File: config.mk
export PLATFORM = asap7
export DESIGN_NAME = clock_edge_monitor
export DESIGN_NICKNAME = d
export VERILOG_FILES = /design/src/rtl/clock_edge_monitor.sv
export SDC_FILE = /design/constraint.sdc
export NUM_CORES = 1
export LEC_CHECK = 0
export ABC_AREA = 1
export ABC_CLOCK_PERIOD_IN_PS = 250
export BUFFER_PORTS_ARGS = -buffer_cell BUFx2_ASAP7_75t_R
export CORE_MARGIN = 1
export CORE_UTILIZATION = 45
export CORNER = BC
export DETAILED_ROUTE_END_ITERATION = 12
export PLACE_DENSITY_LB_ADDON = 0.2
export SLEW_MARGIN = 20
export SYNTH_ARGS = -nofsm -noshare
export SYNTH_HDL_FRONTEND = slang
export SYNTH_SLANG_ARGS = --single-unit
File: constraint.sdc
# times in ps, capacitances in fF
create_clock -name in_clock -period 250 [get_ports in_clock]
set_input_delay 50 -clock in_clock [delete_from_list [all_inputs] [get_ports in_clock]]
set_output_delay 50 -clock in_clock [all_outputs]
set_load 3 [all_outputs]
File: src/rtl/clock_edge_monitor.sv
// rtl/clock_edge_monitor.sv - slow-clock edge detector, period/high-time meter and loss monitor
module clock_edge_monitor #(
  parameter int unsigned          CNT_WIDTH = 28,
  parameter logic [CNT_WIDTH-1:0] TIMEOUT   = CNT_WIDTH'(1000)
) (
  input  logic                 in_clock,
  input  logic                 reset_n,
  input  logic                 sample_in,
  output logic                 rise_pulse,
  output logic                 fall_pulse,
  output logic [CNT_WIDTH-1:0] period_count,
  output logic [CNT_WIDTH-1:0] high_count,
  output logic                 measure_valid,
  output logic                 locked,
  output logic                 lost
);

  typedef enum logic [1:0] {IDLE, FIRST, LOCKED} state_t;

  localparam logic [CNT_WIDTH-1:0] ONE        = CNT_WIDTH'(1);
  localparam logic [CNT_WIDTH-1:0] CNT_MAX    = '1;
  localparam logic [CNT_WIDTH-1:0] TIMEOUT_M1 = TIMEOUT - ONE;

  state_t               state;
  logic                 s1, s2, s3;
  logic [CNT_WIDTH-1:0] per_cnt;
  logic [CNT_WIDTH-1:0] gap_cnt;
  logic                 rise_det, fall_det, strobe, timeout;

  assign rise_det = s2 & ~s3;
  assign fall_det = ~s2 & s3;
  assign strobe   = rise_det | fall_det;
  // Only armed once a rise has been seen; a strobe in the same cycle takes priority.
  assign timeout  = !strobe && (state != IDLE) && (gap_cnt == TIMEOUT_M1);

  always_ff @(posedge in_clock or negedge reset_n) begin
    if (!reset_n) begin
      state         <= IDLE;
      s1            <= 1'b0;
      s2            <= 1'b0;
      s3            <= 1'b0;
      rise_pulse    <= 1'b0;
      fall_pulse    <= 1'b0;
      per_cnt       <= '0;
      gap_cnt       <= '0;
      period_count  <= '0;
      high_count    <= '0;
      measure_valid <= 1'b0;
      locked        <= 1'b0;
      lost          <= 1'b0;
    end else begin
      s1            <= sample_in;
      s2            <= s1;
      s3            <= s2;
      rise_pulse    <= rise_det;
      fall_pulse    <= fall_det;
      measure_valid <= 1'b0;

      if (strobe)
        gap_cnt <= '0;
      else if (gap_cnt != TIMEOUT)
        gap_cnt <= gap_cnt + ONE;

      // per_cnt reads N when sampled N cycles after the last rise strobe.
      if (rise_det)
        per_cnt <= ONE;
      else if (per_cnt != CNT_MAX)
        per_cnt <= per_cnt + ONE;

      case (state)
        IDLE: begin
          if (rise_det) begin
            state <= FIRST;
            lost  <= 1'b0;
          end
        end
        FIRST: begin
          if (rise_det) begin
            state         <= LOCKED;
            period_count  <= per_cnt;
            measure_valid <= 1'b1;
            locked        <= 1'b1;
          end else if (timeout) begin
            state <= IDLE;
            lost  <= 1'b1;
          end
        end
        LOCKED: begin
          if (rise_det) begin
            period_count  <= per_cnt;
            measure_valid <= 1'b1;
          end else begin
            if (fall_det)
              high_count <= per_cnt;
            if (timeout) begin
              state  <= IDLE;
              lost   <= 1'b1;
              locked <= 1'b0;
            end
          end
        end
        default: state <= IDLE;
      endcase
    end
  end

endmodule
=== Word-level counts from Yosys, hierarchy flattened ===
Cells that the tools add are included.
W data, S select, Z words.

* Logic and storage cells: 66
* Input port bits: 3
* Register bits: 122

* Reduce and logical (&&, ||, !) cells: 15
* Eq/ne operators: 11
* Muxes and demuxes: 19
* $add $sub $neg: 2
* Bitwise logic cells: 6

{| class="wikitable"
|+ Operators by type and width
! cell !! number
|-
| $mux W28 || 4
|-
| $add A28 B1 Y28 const B || 2
|-
| $eq A28 B10 Y1 const B || 1
|-
| $ne A28 B10 Y1 const B || 1
|-
| $ne A28 B28 Y1 const B || 1
|-
| $ne A2 B2 Y1 const B || 5
|-
| $reduce_bool A2 Y1 || 5
|-
| $mux W1 || 8
|-
| $mux W2 || 4
|-
| $reduce_and A4 Y1 || 2
|-
| $pmux W2 S3 || 1
|-
| $pmux W1 S2 || 2
|-
| $reduce_and A2 Y1 || 2
|-
| $not A1 Y1 || 3
|-
| $reduce_and A3 Y1 || 1
|-
| $and A1 B1 Y1 || 2
|-
| $eq A2 B1 Y1 const B || 1
|-
| $eq A2 B2 Y1 const B || 1
|-
| $logic_and A1 B1 Y1 || 2
|-
| $logic_not A2 Y1 || 1
|-
| $ne A2 B1 Y1 const B || 1
|-
| $reduce_or A2 Y1 || 1
|-
| $logic_not A1 Y1 || 1
|-
| $or A1 B1 Y1 || 1
|}

=== Logic depth before layout (Yosys ltp) ===
Gate-level depths: netlist (run 1).

* Word-level depth: 9
* Depth in mapped cells: 9
* Depth with buffers taken out: 9

=== Worst setup path after synthesis (run 1) ===
No wires, ideal clock.

* Kind: register -> register
* Start: register per_cnt[1]
* End: register per_cnt[1]
* Cell stages (with the launch flop): 9
* Required time: 242.9 ps
* Arrival: 191.2 ps
* Setup slack: 51.7 ps
* Setup time: 7.1 ps
* Clock period less this slack: 198.3 ps
* Path buffers: 1
* Path through: DFFASRHQNx1 > NOR2x2 > NAND3x2 > NOR2x2 > NAND2x2 > NOR2x2 > NAND2x2 > BUFx12f > AOI21x1

* Longest elaborated chain between the ends: 3

{| class="wikitable"
|+ RTL lines
! element !! line !! text
|-
| start, declared || 26 || <nowiki>logic [CNT_WIDTH-1:0] per_cnt;</nowiki>
|-
| start signal, assigned || 68 || <nowiki>per_cnt <= per_cnt + ONE;</nowiki>
|-
| $add A28 B1 Y28 || 68 ||
|-
| $mux W28 || 67 || <nowiki>else if (per_cnt != CNT_MAX)</nowiki>
|-
| $mux W28 || 65 || <nowiki>if (rise_det)</nowiki>
|}

Several ways; a longest one is shown, not always the timed one. The select of a mux whose other input is x is not followed.
A chain may end at the register's enable or synchronous reset.

=== Worst setup path in the final report (run 1) ===
* Start: register per_cnt[1]
* End: register per_cnt[15]

Same word-level chain as after synthesis.

==> results.txt, run 1 <==
- Result of the run: complete, no violations
* DPL Wire Length: 1.298 mm
- Count of buffer and inverter cells on the critical path: 1
* Global-route wire length before repair: 2.800 mm
- Relative to the synthesized area, the layout overhead comes to 18.58%.
* Resized Gates After CTS: 0
- Initial drt markers: 78
- Floorplan die area: 275.1 sq um
* Transition time at the pin with the least slew margin: 115.2 ps
- The library cells used most frequently in the layout, excluding fill and tap cells, are DFFASRHQNx1_ASAP7_75t_R, TIEHIx1_ASAP7_75t_R, INVx1_ASAP7_75t_R, NOR2x1_ASAP7_75t_R, BUFx2_ASAP7_75t_R.
- The H-tree was split into 4 levels.
- During placement, the flow inserted port buffers numbering 63.
- Relative slew slack: 64.00%
- Worst slack after detailed placement: 35.40 ps
* Source-to-sink clock delay at the later pin of the worst-skew pair: 62 ps
- Final number of max-transition violations: 0
* Clock root buffer: BUFx4_ASAP7_75t_R
* Initial standard-cell utilization of the core: 46.07%
* Most Frequent Cell on Critical Path: NOR2x2_ASAP7_75t_R
- Using the TritonRoute via totals, the vias-per-cell ratio works out to 6.187.
* Warnings from Yosys: 1
- Wires add up to 1.715 mm.
- Critical path data arrival time: 272 ps
- In this run the standard cell core region covers 207.9 sq um.
- P per Cell Area: 16570 nW/um^2
- Number of endpoints failing setup at the final stage: 0
- Number of nets still failing antenna checks after routing: 0
- For this run, design rule violations remaining after detail routing come to 0.
- Max Freq: 4573 MHz
- Worst clock skew: 3.501 ps
* DIE HEIGHT: 16.59 um
- Path length in cells of the critical path: 8
- Share of the clock period used by the worst path after layout: 87.47%
- Total I/O pin count: 64
* Wire length per cell after detailed routing: 1.748 um
- The netlist uses 31 different library cells.
- Buffers added to address setup during post-CTS repair amount to 0.
- After layout, the design draws a total of 1882 uW.
- After routing, the total negative slack on setup checks comes to 0 ps.
* Via count of the first global-routing pass: 5601
- Across every metal layer, demand over resource in global routing totals 7.777%.
- The layout has 1119 filler cells.
* Number of cell rows: 53
- The worst path meets setup with 31.33 ps of slack.
* Maximum number of pins on one net before global-route repair: 41
- No sink is reached through more buffers than the 2 on the longest clock path.
- Data on the critical path is required at its endpoint by 303 ps.
* WS Path Type: reg2reg
- Summed over all cells, the static leakage comes to 0.05482 uW.
* Worst VDD drop: 5214 uV
* Detailed-route via count: 6069
- For the worst flop-to-flop path, the logic depth is 8.
- Diodes inserted: 0
- CP Cell Sequence: NOR2x2, NAND3x2, NOR2x2, NAND2x2, NOR2x2, NAND2x2, BUFx6f, AOI21x1
- Number of instances in the synthesized netlist: 667
- The first TritonRoute pass finished after 4 iterations.
* Total CTS buffers: 17
- Clock tree from TritonCTS: built
* Endpoints failing hold: 0
- Final Wtd Congestion: 0.5429
* Final period demand of the worst path: 218.7 ps
- The worst setup path is captured at a register.
- Among cell families on the critical path, the largest total delay comes from simple AND/OR/NAND/NOR gates.
- Number of flip-flops and latches in the synthesized netlist: 122
- The min-delay analysis places its worst path in the category in2async.
- Die span in x: 16.59 um
* Share of synthesized area occupied by flip-flops and latches: 48.29%
* Peak fanout along the critical path: 10
* Aggregate global routing overflow: 0
* Startpoint class of the critical path: register
- Count of nets after finishing: 866
- After synthesis the cells add up to 95.76 sq um.
- In this run the mean area of a mapped cell was 0.1436 sq um.
- Ratio of cells with drive above 1 in the final layout: 23.66%
- Stage delay of the slowest cell on the critical path: 58 ps
- RSZ-0062 raised after global routing: no
* Count of max-cap constraint violations: 0
* Clk slew on worst S/H paths: 11 ps
* Critical-path top delay cell: DFFASRHQNx1_ASAP7_75t_R
- Clock sink count: 122
where the power goes:
group | switching [uW] | internal [uW]
clock network | 299 | 603
logic | 246 | 147
registers | 48.6 | 540
repair_timing:
action,CTS,global route
hold endpoints to repair,3,0
setup endpoints to repair,0,0
hold buffers,3,0
layer usage:
layer,up-vias,wire length (um),track usage [%]
M4,50,122,2.293
M3,284,873,15.70
M6,0,0,0
M7,-,0,0
M2,3428,681,18.20
M5,0,37,1.821
M1,2307,-,-
registers in the layout, indices dropped and copies added, names as in the netlist, 2 cells and up:
| signal | flops |
|---|---|
| state | 2 |
| per_cnt | 28 |
| gap_cnt | 28 |
| high_count | 28 |
| period_count | 28 |
metrics by stage:
step	std cells	hold WS [ps]	util (%)	instance area, sq um
floorplan	788	30.83	-	101.1
global placement	947	31.21	51.82	107.7
detailed placement	947	31.70	51.82	107.7
CTS	981	9.198	54.63	113.5
global route	981	6.714	54.63	113.5
finish	981	7.433	54.63	113.5
cell type report:
| cell class | instances | area, sq um | share of cell area (%) |
|---|---|---|---|
| flip-flops and latches | 122 | 46.25 | 40.73 |
| multi-input cells | 400 | 41.14 | 36.24 |
| tie cells | 122 | 5.336 | 4.700 |
| clock inverters | 3 | 0.2187 | 0.1926 |
| repair buffers | 85 | 6.896 | 6.073 |
| inverters | 115 | 5.220 | 4.597 |
| clock buffers | 28 | 5.395 | 4.751 |
| well taps | 106 | 3.091 | 2.722 |
synth_stat cells (all sizes together):
library cell | number | area (sq um)
OR4 | 2 | 0.2041
INV | 115 | 5.220
TIEHI | 1 | 0.04374
AOI22 | 1 | 0.1458
AND4 | 1 | 0.1021
OA21 | 13 | 1.327
XNOR2 | 8 | 1.283
AOI21 | 35 | 4.082
XOR2 | 17 | 2.726
OAI22 | 1 | 0.1458
DFFASRHQN | 122 | 46.25
NAND3 | 13 | 2.347
AO21 | 63 | 5.511
AND3 | 23 | 2.012
NOR3 | 3 | 0.6124
OR3 | 2 | 0.1750
BUF | 29 | 3.164
NOR2 | 120 | 11.20
AND2 | 25 | 2.187
OAI21 | 12 | 1.400
NAND2 | 61 | 5.628
path summary, 6_finish.rpt:
| path | from | to | slack [ps] |
|---|---|---|---|
| setup / recovery | per_cnt[1] | per_cnt[15] | 31 |
| hold / removal | reset_n | high_count[12] | 7 |
| setup reg to reg | per_cnt[1] | per_cnt[15] | 31 |
| hold reg to reg | s1 | s2 | 32 |
| max in group asynchronous | reset_n | gap_cnt[12] | 156 |
| min in group in_clock | sample_in | s1 | 10 |
cell families (layout without fill, tap and decap cells):
kind of cell | after synthesis | after routing | share of synthesized area [%]
buffers and inverters | 144 | 231 | 8.755
other | 1 | 122 | 0.04568
flip-flops | 122 | 122 | 48.29
XOR/XNOR | 25 | 25 | 4.187
AO/OA/AOI/OAI | 125 | 125 | 13.17
AND/OR/NAND/NOR | 250 | 250 | 25.55
No activity file was read; power rests on OpenSTA's default activity.
==> inputs of run 2 (changes only) <==
CORE_ASPECT_RATIO = 1.4   (was unset)
PLACE_DENSITY_LB_ADDON = unset   (was 0.2)
==> run 2 against run 1 <==
  * Total power is 3.3% lower
  * Flip-flop and latch count stayed put
  * Core utilization down 0.21 points
  * Clock skew increased by 0.27 ps
  * Clock power down 7.4%
  * First-iteration DRC count rose by 27%
  * Die area rose by 0.30%
  * Non-clock buffer count down 2
  * Setup slack better by 3.8 ps
  * Register-to-register slack improved by 4 ps
  * Critical path depth unchanged
  * Sequential share of layout area about the same
==> results.txt, run 2 (synthesis gave the netlist of run 1 again) <==
- Result of the run: complete, no violations
- STA classifies the critical path startpoint as a register.
* WL final: 1.787 mm
* Number of remaining DRC errors: 0
- Share of the clock period used by the worst path after layout: 85.94%
- Count of max-cap constraint violations: 0
* Total area of sequential cells: 46.25 sq um
* Floorplan die area: 275.9 sq um
- The final number of max-transition violations is 0.
- The longest clock path from root to sink contains 2 buffers.
- The area growth from synthesis to layout is 18.48%.
- Final cell utilization of the core: 54.42%
* Area of the multi-input gates: 41.14 sq um
* Ratio of cells with drive above 1 in the final layout: 23.48%
* Die span in x: 14.33 um
- Data on the critical path is required at its endpoint by 303 ps.
* Initial drt markers: 99
- Sum of negative setup slack: 0 ps
* P per Cell Area: 16030 nW/um^2
- Total CTS buffers: 17
- The H-tree generated during clock tree synthesis spans 4 levels.
- For this block, the via count after detailed routing is 5892.
- Setup repair after global routing left no endpoint under its margin.
- TritonCTS built the clock tree.
- The later pin in the worst-skew pair is clocked with a latency of 62 ps.
- Clk slew on worst S/H paths: 10 ps
- Post-layout instance count excluding filler cells: 999
* Maximum number of pins on one net before global-route repair: 39
* Kind of end point of the critical path: register
- Wire length per cell after detailed routing: 1.789 um
* Clock root buffer: BUFx4_ASAP7_75t_R
- Number of nets still failing antenna checks after routing: 0
- Total I/O pin count: 64
- Across the VDD grid, the largest voltage drop is 6496 uV.
- Critical path data arrival time: 267 ps
- In the global route stage, overall resource usage came out at 8.322%.
* Diodes inserted: 0
- The die is 19.26 um tall.
- Of all nets on the critical path, the largest fanout is 12.
- Transition time at the pin with the least slew margin: 97.84 ps
- Clock sink count: 122
- The clock period could shrink to 214.9 ps.
* Global-route wire length before repair: 2.915 mm
- The floorplan step defined a core boundary enclosing 208.5 sq um.
* PortBufs: 63
* Via count of the first global-routing pass: 5842
- Endpoints failing hold: 0
- Path class of the lowest-slack min-delay path: in2async
- Worst clock skew: 3.768 ps
- Leaving out fill and tap cells, the most frequent cells in the layout are DFFASRHQNx1_ASAP7_75t_R, TIEHIx1_ASAP7_75t_R, INVx1_ASAP7_75t_R, NOR2x1_ASAP7_75t_R, BUFx2_ASAP7_75t_R.
* Number of endpoints failing setup at the final stage: 0
- Number of cells after detailed placement: 965
* Leakage: 0.05379 uW
- Post-CTS repair changed the size of 0 cells.
- Max Freq: 4654 MHz
- For this run, the detailed router's first-pass iteration total came to 4.
- The setup path with the least slack is of type reg2reg.
- Relative slew slack: 69.43%
- Number of cell rows: 63
- Final Wtd Congestion: 0.5348
- DPL Wire Length: 1.356 mm
- Via density per instance: 5.898
- Aggregate global routing overflow: 0
* Count of nets after finishing: 864
- Counting the fill cells in the layout gives 1150.
* Initial standard-cell utilization of the core: 45.93%
run 2: routing by layer:
layer,track usage [%],wire (um),vias to the layer above
M7,0,0,-
M6,0,0,0
M5,2.624,50,0
M4,2.201,98,58
M3,19.35,1037,233
M2,16.13,601,3298
M1,-,-,2303
run 2: repair_timing:
action	4_1_cts	5_1_grt
setup buffers	0	0
setup endpoints to repair	0	0
hold endpoints to repair	4	0
hold buffers	3	0
run 2: critical path, cell delays in order, from the launching register on:
cell and delay (ps):
DFFASRHQNx1_ASAP7_75t_R 57, NOR2x2_ASAP7_75t_R 22, NAND3x2_ASAP7_75t_R 20, NOR2x2_ASAP7_75t_R 17, NAND2x2_ASAP7_75t_R 16, NOR2x2_ASAP7_75t_R 13, NAND2x2_ASAP7_75t_R 21, BUFx6f_ASAP7_75t_R 24
AOI21x1_ASAP7_75t_R 9
run 2: worst paths after layout:
| kind | startpoint | slack, ps | cells past startpoint | to |
|---|---|---|---|---|
| max | per_cnt[1] | 35 | 8 | per_cnt[5] |
| min | reset_n | 8 | 2 | high_count[12] |
| max reg2reg | per_cnt[1] | 35 | 8 | per_cnt[5] |
| min reg2reg | s1 | 31 | 1 | s2 |
| max in group asynchronous | reset_n | 162 | 3 | per_cnt[22] |
| min in group in_clock | sample_in | 11 | 3 | s1 |
run 2: metrics by stage:
| step | setup slack [ps] | hold WS, ps | area, sq um | total power (uW) |
|---|---|---|---|---|
| after floorplan | 51.73 | 30.83 | 101.1 | 902.3 |
| after global placement | 40.10 | 31.04 | 108.1 | 991.4 |
| after detailed placement | 37.77 | 31.52 | 108.1 | 996.7 |
| after CTS | 34.98 | 8.071 | 113.5 | 1834 |
| after global routing | 24.76 | 6.693 | 113.5 | 1877 |
| final | 35.15 | 8.219 | 113.5 | 1819 |
run 2: where the power goes:
part	internal (uW)	switching [uW]
logic	147	249
registers	540	50.0
clock network	536	298
run 2: area by class of cell:
type | instances | area share, %
Timing Repair Buffer | 83 | 5.873
Clock buffer | 26 | 4.241
Multi-Input combinational cell | 400 | 36.26
Sequential cell | 122 | 40.76
Tap cell | 126 | 3.238
Inverter | 115 | 4.600
Clock inverter | 5 | 0.3213
Tie cell | 122 | 4.703
==> inputs of run 3 (changes only) <==
CTS_BUF_LIST = BUFx8_ASAP7_75t_R   (was unset)
==> run 3 against run 2 <==
  * Flip-flop and latch count is the same
  * Clock-buffer cell count shrank 6
  * Critical path depth is the same
  * Combinational power is essentially flat
  * Sequential share of layout area grew 0.42 points
  * Total power shrank 9.7%
  * Critical path type unchanged
  * Largest cell class unchanged
  * Largest power group unchanged
==> results.txt, run 3 (synthesis gave the netlist of run 1 again) <==
- The flow ran to the end, and the final reports show no timing, DRC or antenna violations.
- The number of buffers and inverters on the critical path is 1.
- Deepest clock path buffer count: 2
- Global-route wire length before repair: 2.908 mm
- For this block, the initial DRC count from the detailed router was 97.
- Peak fanout along the critical path: 12
- Startpoint class of the critical path: register
* Ratio of cells with drive above 1 in the final layout: 22.96%
- Core Area: 208.5 sq um
- Worst clock skew: 3.258 ps
- Across all hold checks on the routed design, the worst slack comes to 10.67 ps.
- Commonest cells after routing, fill and taps aside: DFFASRHQNx1_ASAP7_75t_R, TIEHIx1_ASAP7_75t_R, INVx1_ASAP7_75t_R
- The final number of max-transition violations came to 0.
- Resized Gates After CTS: 0
- Clock-pin slew was measured on the worst setup and hold paths at 11 ps.
- Initial standard-cell utilization of the core: 45.93%
- The routed design could run at a clock period as short as 215.9 ps.
* Endpoints failing hold: 0
- VDD sags by at most 6187 uV.
* Relative slew slack: 69.19%
- Most Frequent Cell on Critical Path: NOR2x2_ASAP7_75t_R
- Transition time at the pin with the least slew margin: 98.59 ps
- Kind of end point of the critical path: register
* Diodes inserted: 0
- Setup repair after global routing left no endpoint under its margin.
- In this design, the stage delay of the slowest critical-path cell is 57 ps.
- WS Path Type: reg2reg
* Clock root buffer: BUFx8_ASAP7_75t_R
- CP Cell Sequence: NOR2x2, NAND3x2, NOR2x2, NAND2x2, NOR2x2, NAND2x2, BUFx6f, AOI21x1
- In this run the worst hold path is classified as in2async.
- Count of nets after finishing: 862
- Number of H-tree levels: 4
* Max Used Layer: M5
* Crit path required time: 289 ps
- Share of the clock period used by the worst path after layout: 86.38%
- The detailed router put a total of 609 um of wire on M2.
- For this run, design rule violations remaining after detail routing come to 0.
- Die span in x: 14.33 um
- The routed design uses 1.035 mm of M3 wire.
- Detailed routing placed a total of 91 um of wire on M4.
- DIE HEIGHT: 19.26 um
- Summed over all nets, the half-perimeter wirelength after detailed placement is 1.356 mm.
- The detail route stage leaves a number of antenna-violating nets equal to 0.
- Buffers placed on the I/O ports in this run total 63.
* Wire length per cell after detailed routing: 1.792 um
- In the routed layout, each cell is associated on average with a via count of 5.898.
- Number of cell rows: 63
* Aggregate global routing overflow: 0
- For the worst setup path, the data arrival time is 255 ps.
- Global routing consumed, over all layers together, 8.322% of the routing resources.
- Routability-driven placement finished with a final weighted congestion of 0.5348.
- Total iterations of the first detailed-routing run: 3
- Via count of the first global-routing pass: 5843
- P per Cell Area: 14630 nW/um^2
- Summing over every cut layer, the via total after detailed routing is 5880.
- Source-to-sink clock delay at the later pin of the worst-skew pair: 48 ps
- The die covers 275.9 sq um.
- TritonCTS built the clock tree.
- Total I/O pin count: 64
- In the final layout, flip-flops and latches occupy 46.25 sq um.
- Max Freq: 4631 MHz
- WL final: 1.787 mm
* Critical-path top delay cell: DFFASRHQNx1_ASAP7_75t_R
- Growth of design area from synthesis to finish: 17.28%
- Entering global routing, the biggest net connects 39 pins.
* Total CTS buffers: 17
- Crit-path leading delay family: simple AND/OR/NAND/NOR gates
- Clock sink count: 122
- Area of the multi-input gates: 41.14 sq um
- Once the clock tree was built, the setup fixing pass inserted 0 buffers.
- FILL cells: 1154
- The tool flagged a number of max-cap violations equal to 0.
- Setup violations remaining at the end of the flow were counted as 0.
- After routing, the total negative slack on setup checks comes to 0 ps.
- Leakage: 0.05241 uW
run 3: routing by layer:
layer | GRT usage [%] | up-vias
M6 | 0 | 0
M4 | 2.244 | 55
M1 | - | 2299
M3 | 19.33 | 224
M2 | 16.07 | 3302
M5 | 2.668 | 0
M7 | 0 | -
run 3: power by group:
part,internal [uW],switching [uW]
Combinational,146,249
Sequential,539,50.0
Clock,375,284
run 3: layout make-up:
type,instances,share of cell area [%]
Sequential cell,122,41.18
Multi-Input combinational cell,400,36.64
Timing Repair Buffer,81,5.803
Tie cell,122,4.751
Inverter,115,4.648
Tap cell,126,3.271
Clock buffer,20,3.116
Clock inverter,11,0.5972
run 3: through the flow:
step / utilization, % / area (sq um) / worst slack [ps] / std cells / power, uW
after global placement: 51.83 / 108.1 / 40.10 / 965 / 991.4
final: 53.86 / 112.3 / 34.05 / 997 / 1643
after global routing: 53.86 / 112.3 / 25.78 / 997 / 1698
after floorplan: - / 101.1 / 51.73 / 788 / 902.3
after CTS: 53.86 / 112.3 / 35.55 / 997 / 1656
after detailed placement: 51.83 / 108.1 / 37.77 / 965 / 996.7
run 3: path summary, 6_finish.rpt:
path / start / to / slack [ps] / cells after the start
max: per_cnt[1] / per_cnt[5] / 34 / 8
min: reset_n / high_count[12] / 11 / 1
max reg2reg: per_cnt[1] / per_cnt[5] / 34 / 8
min reg2reg: s1 / s2 / 32 / 1
max in group asynchronous: reset_n / per_cnt[22] / 162 / 2
min in group in_clock: sample_in / s1 / 13 / 2
run 3: repair_timing:
item,in CTS,in global routing
endpoints found under the setup margin,0,0
hold buffers,1,0
endpoints found under the hold margin,1,0
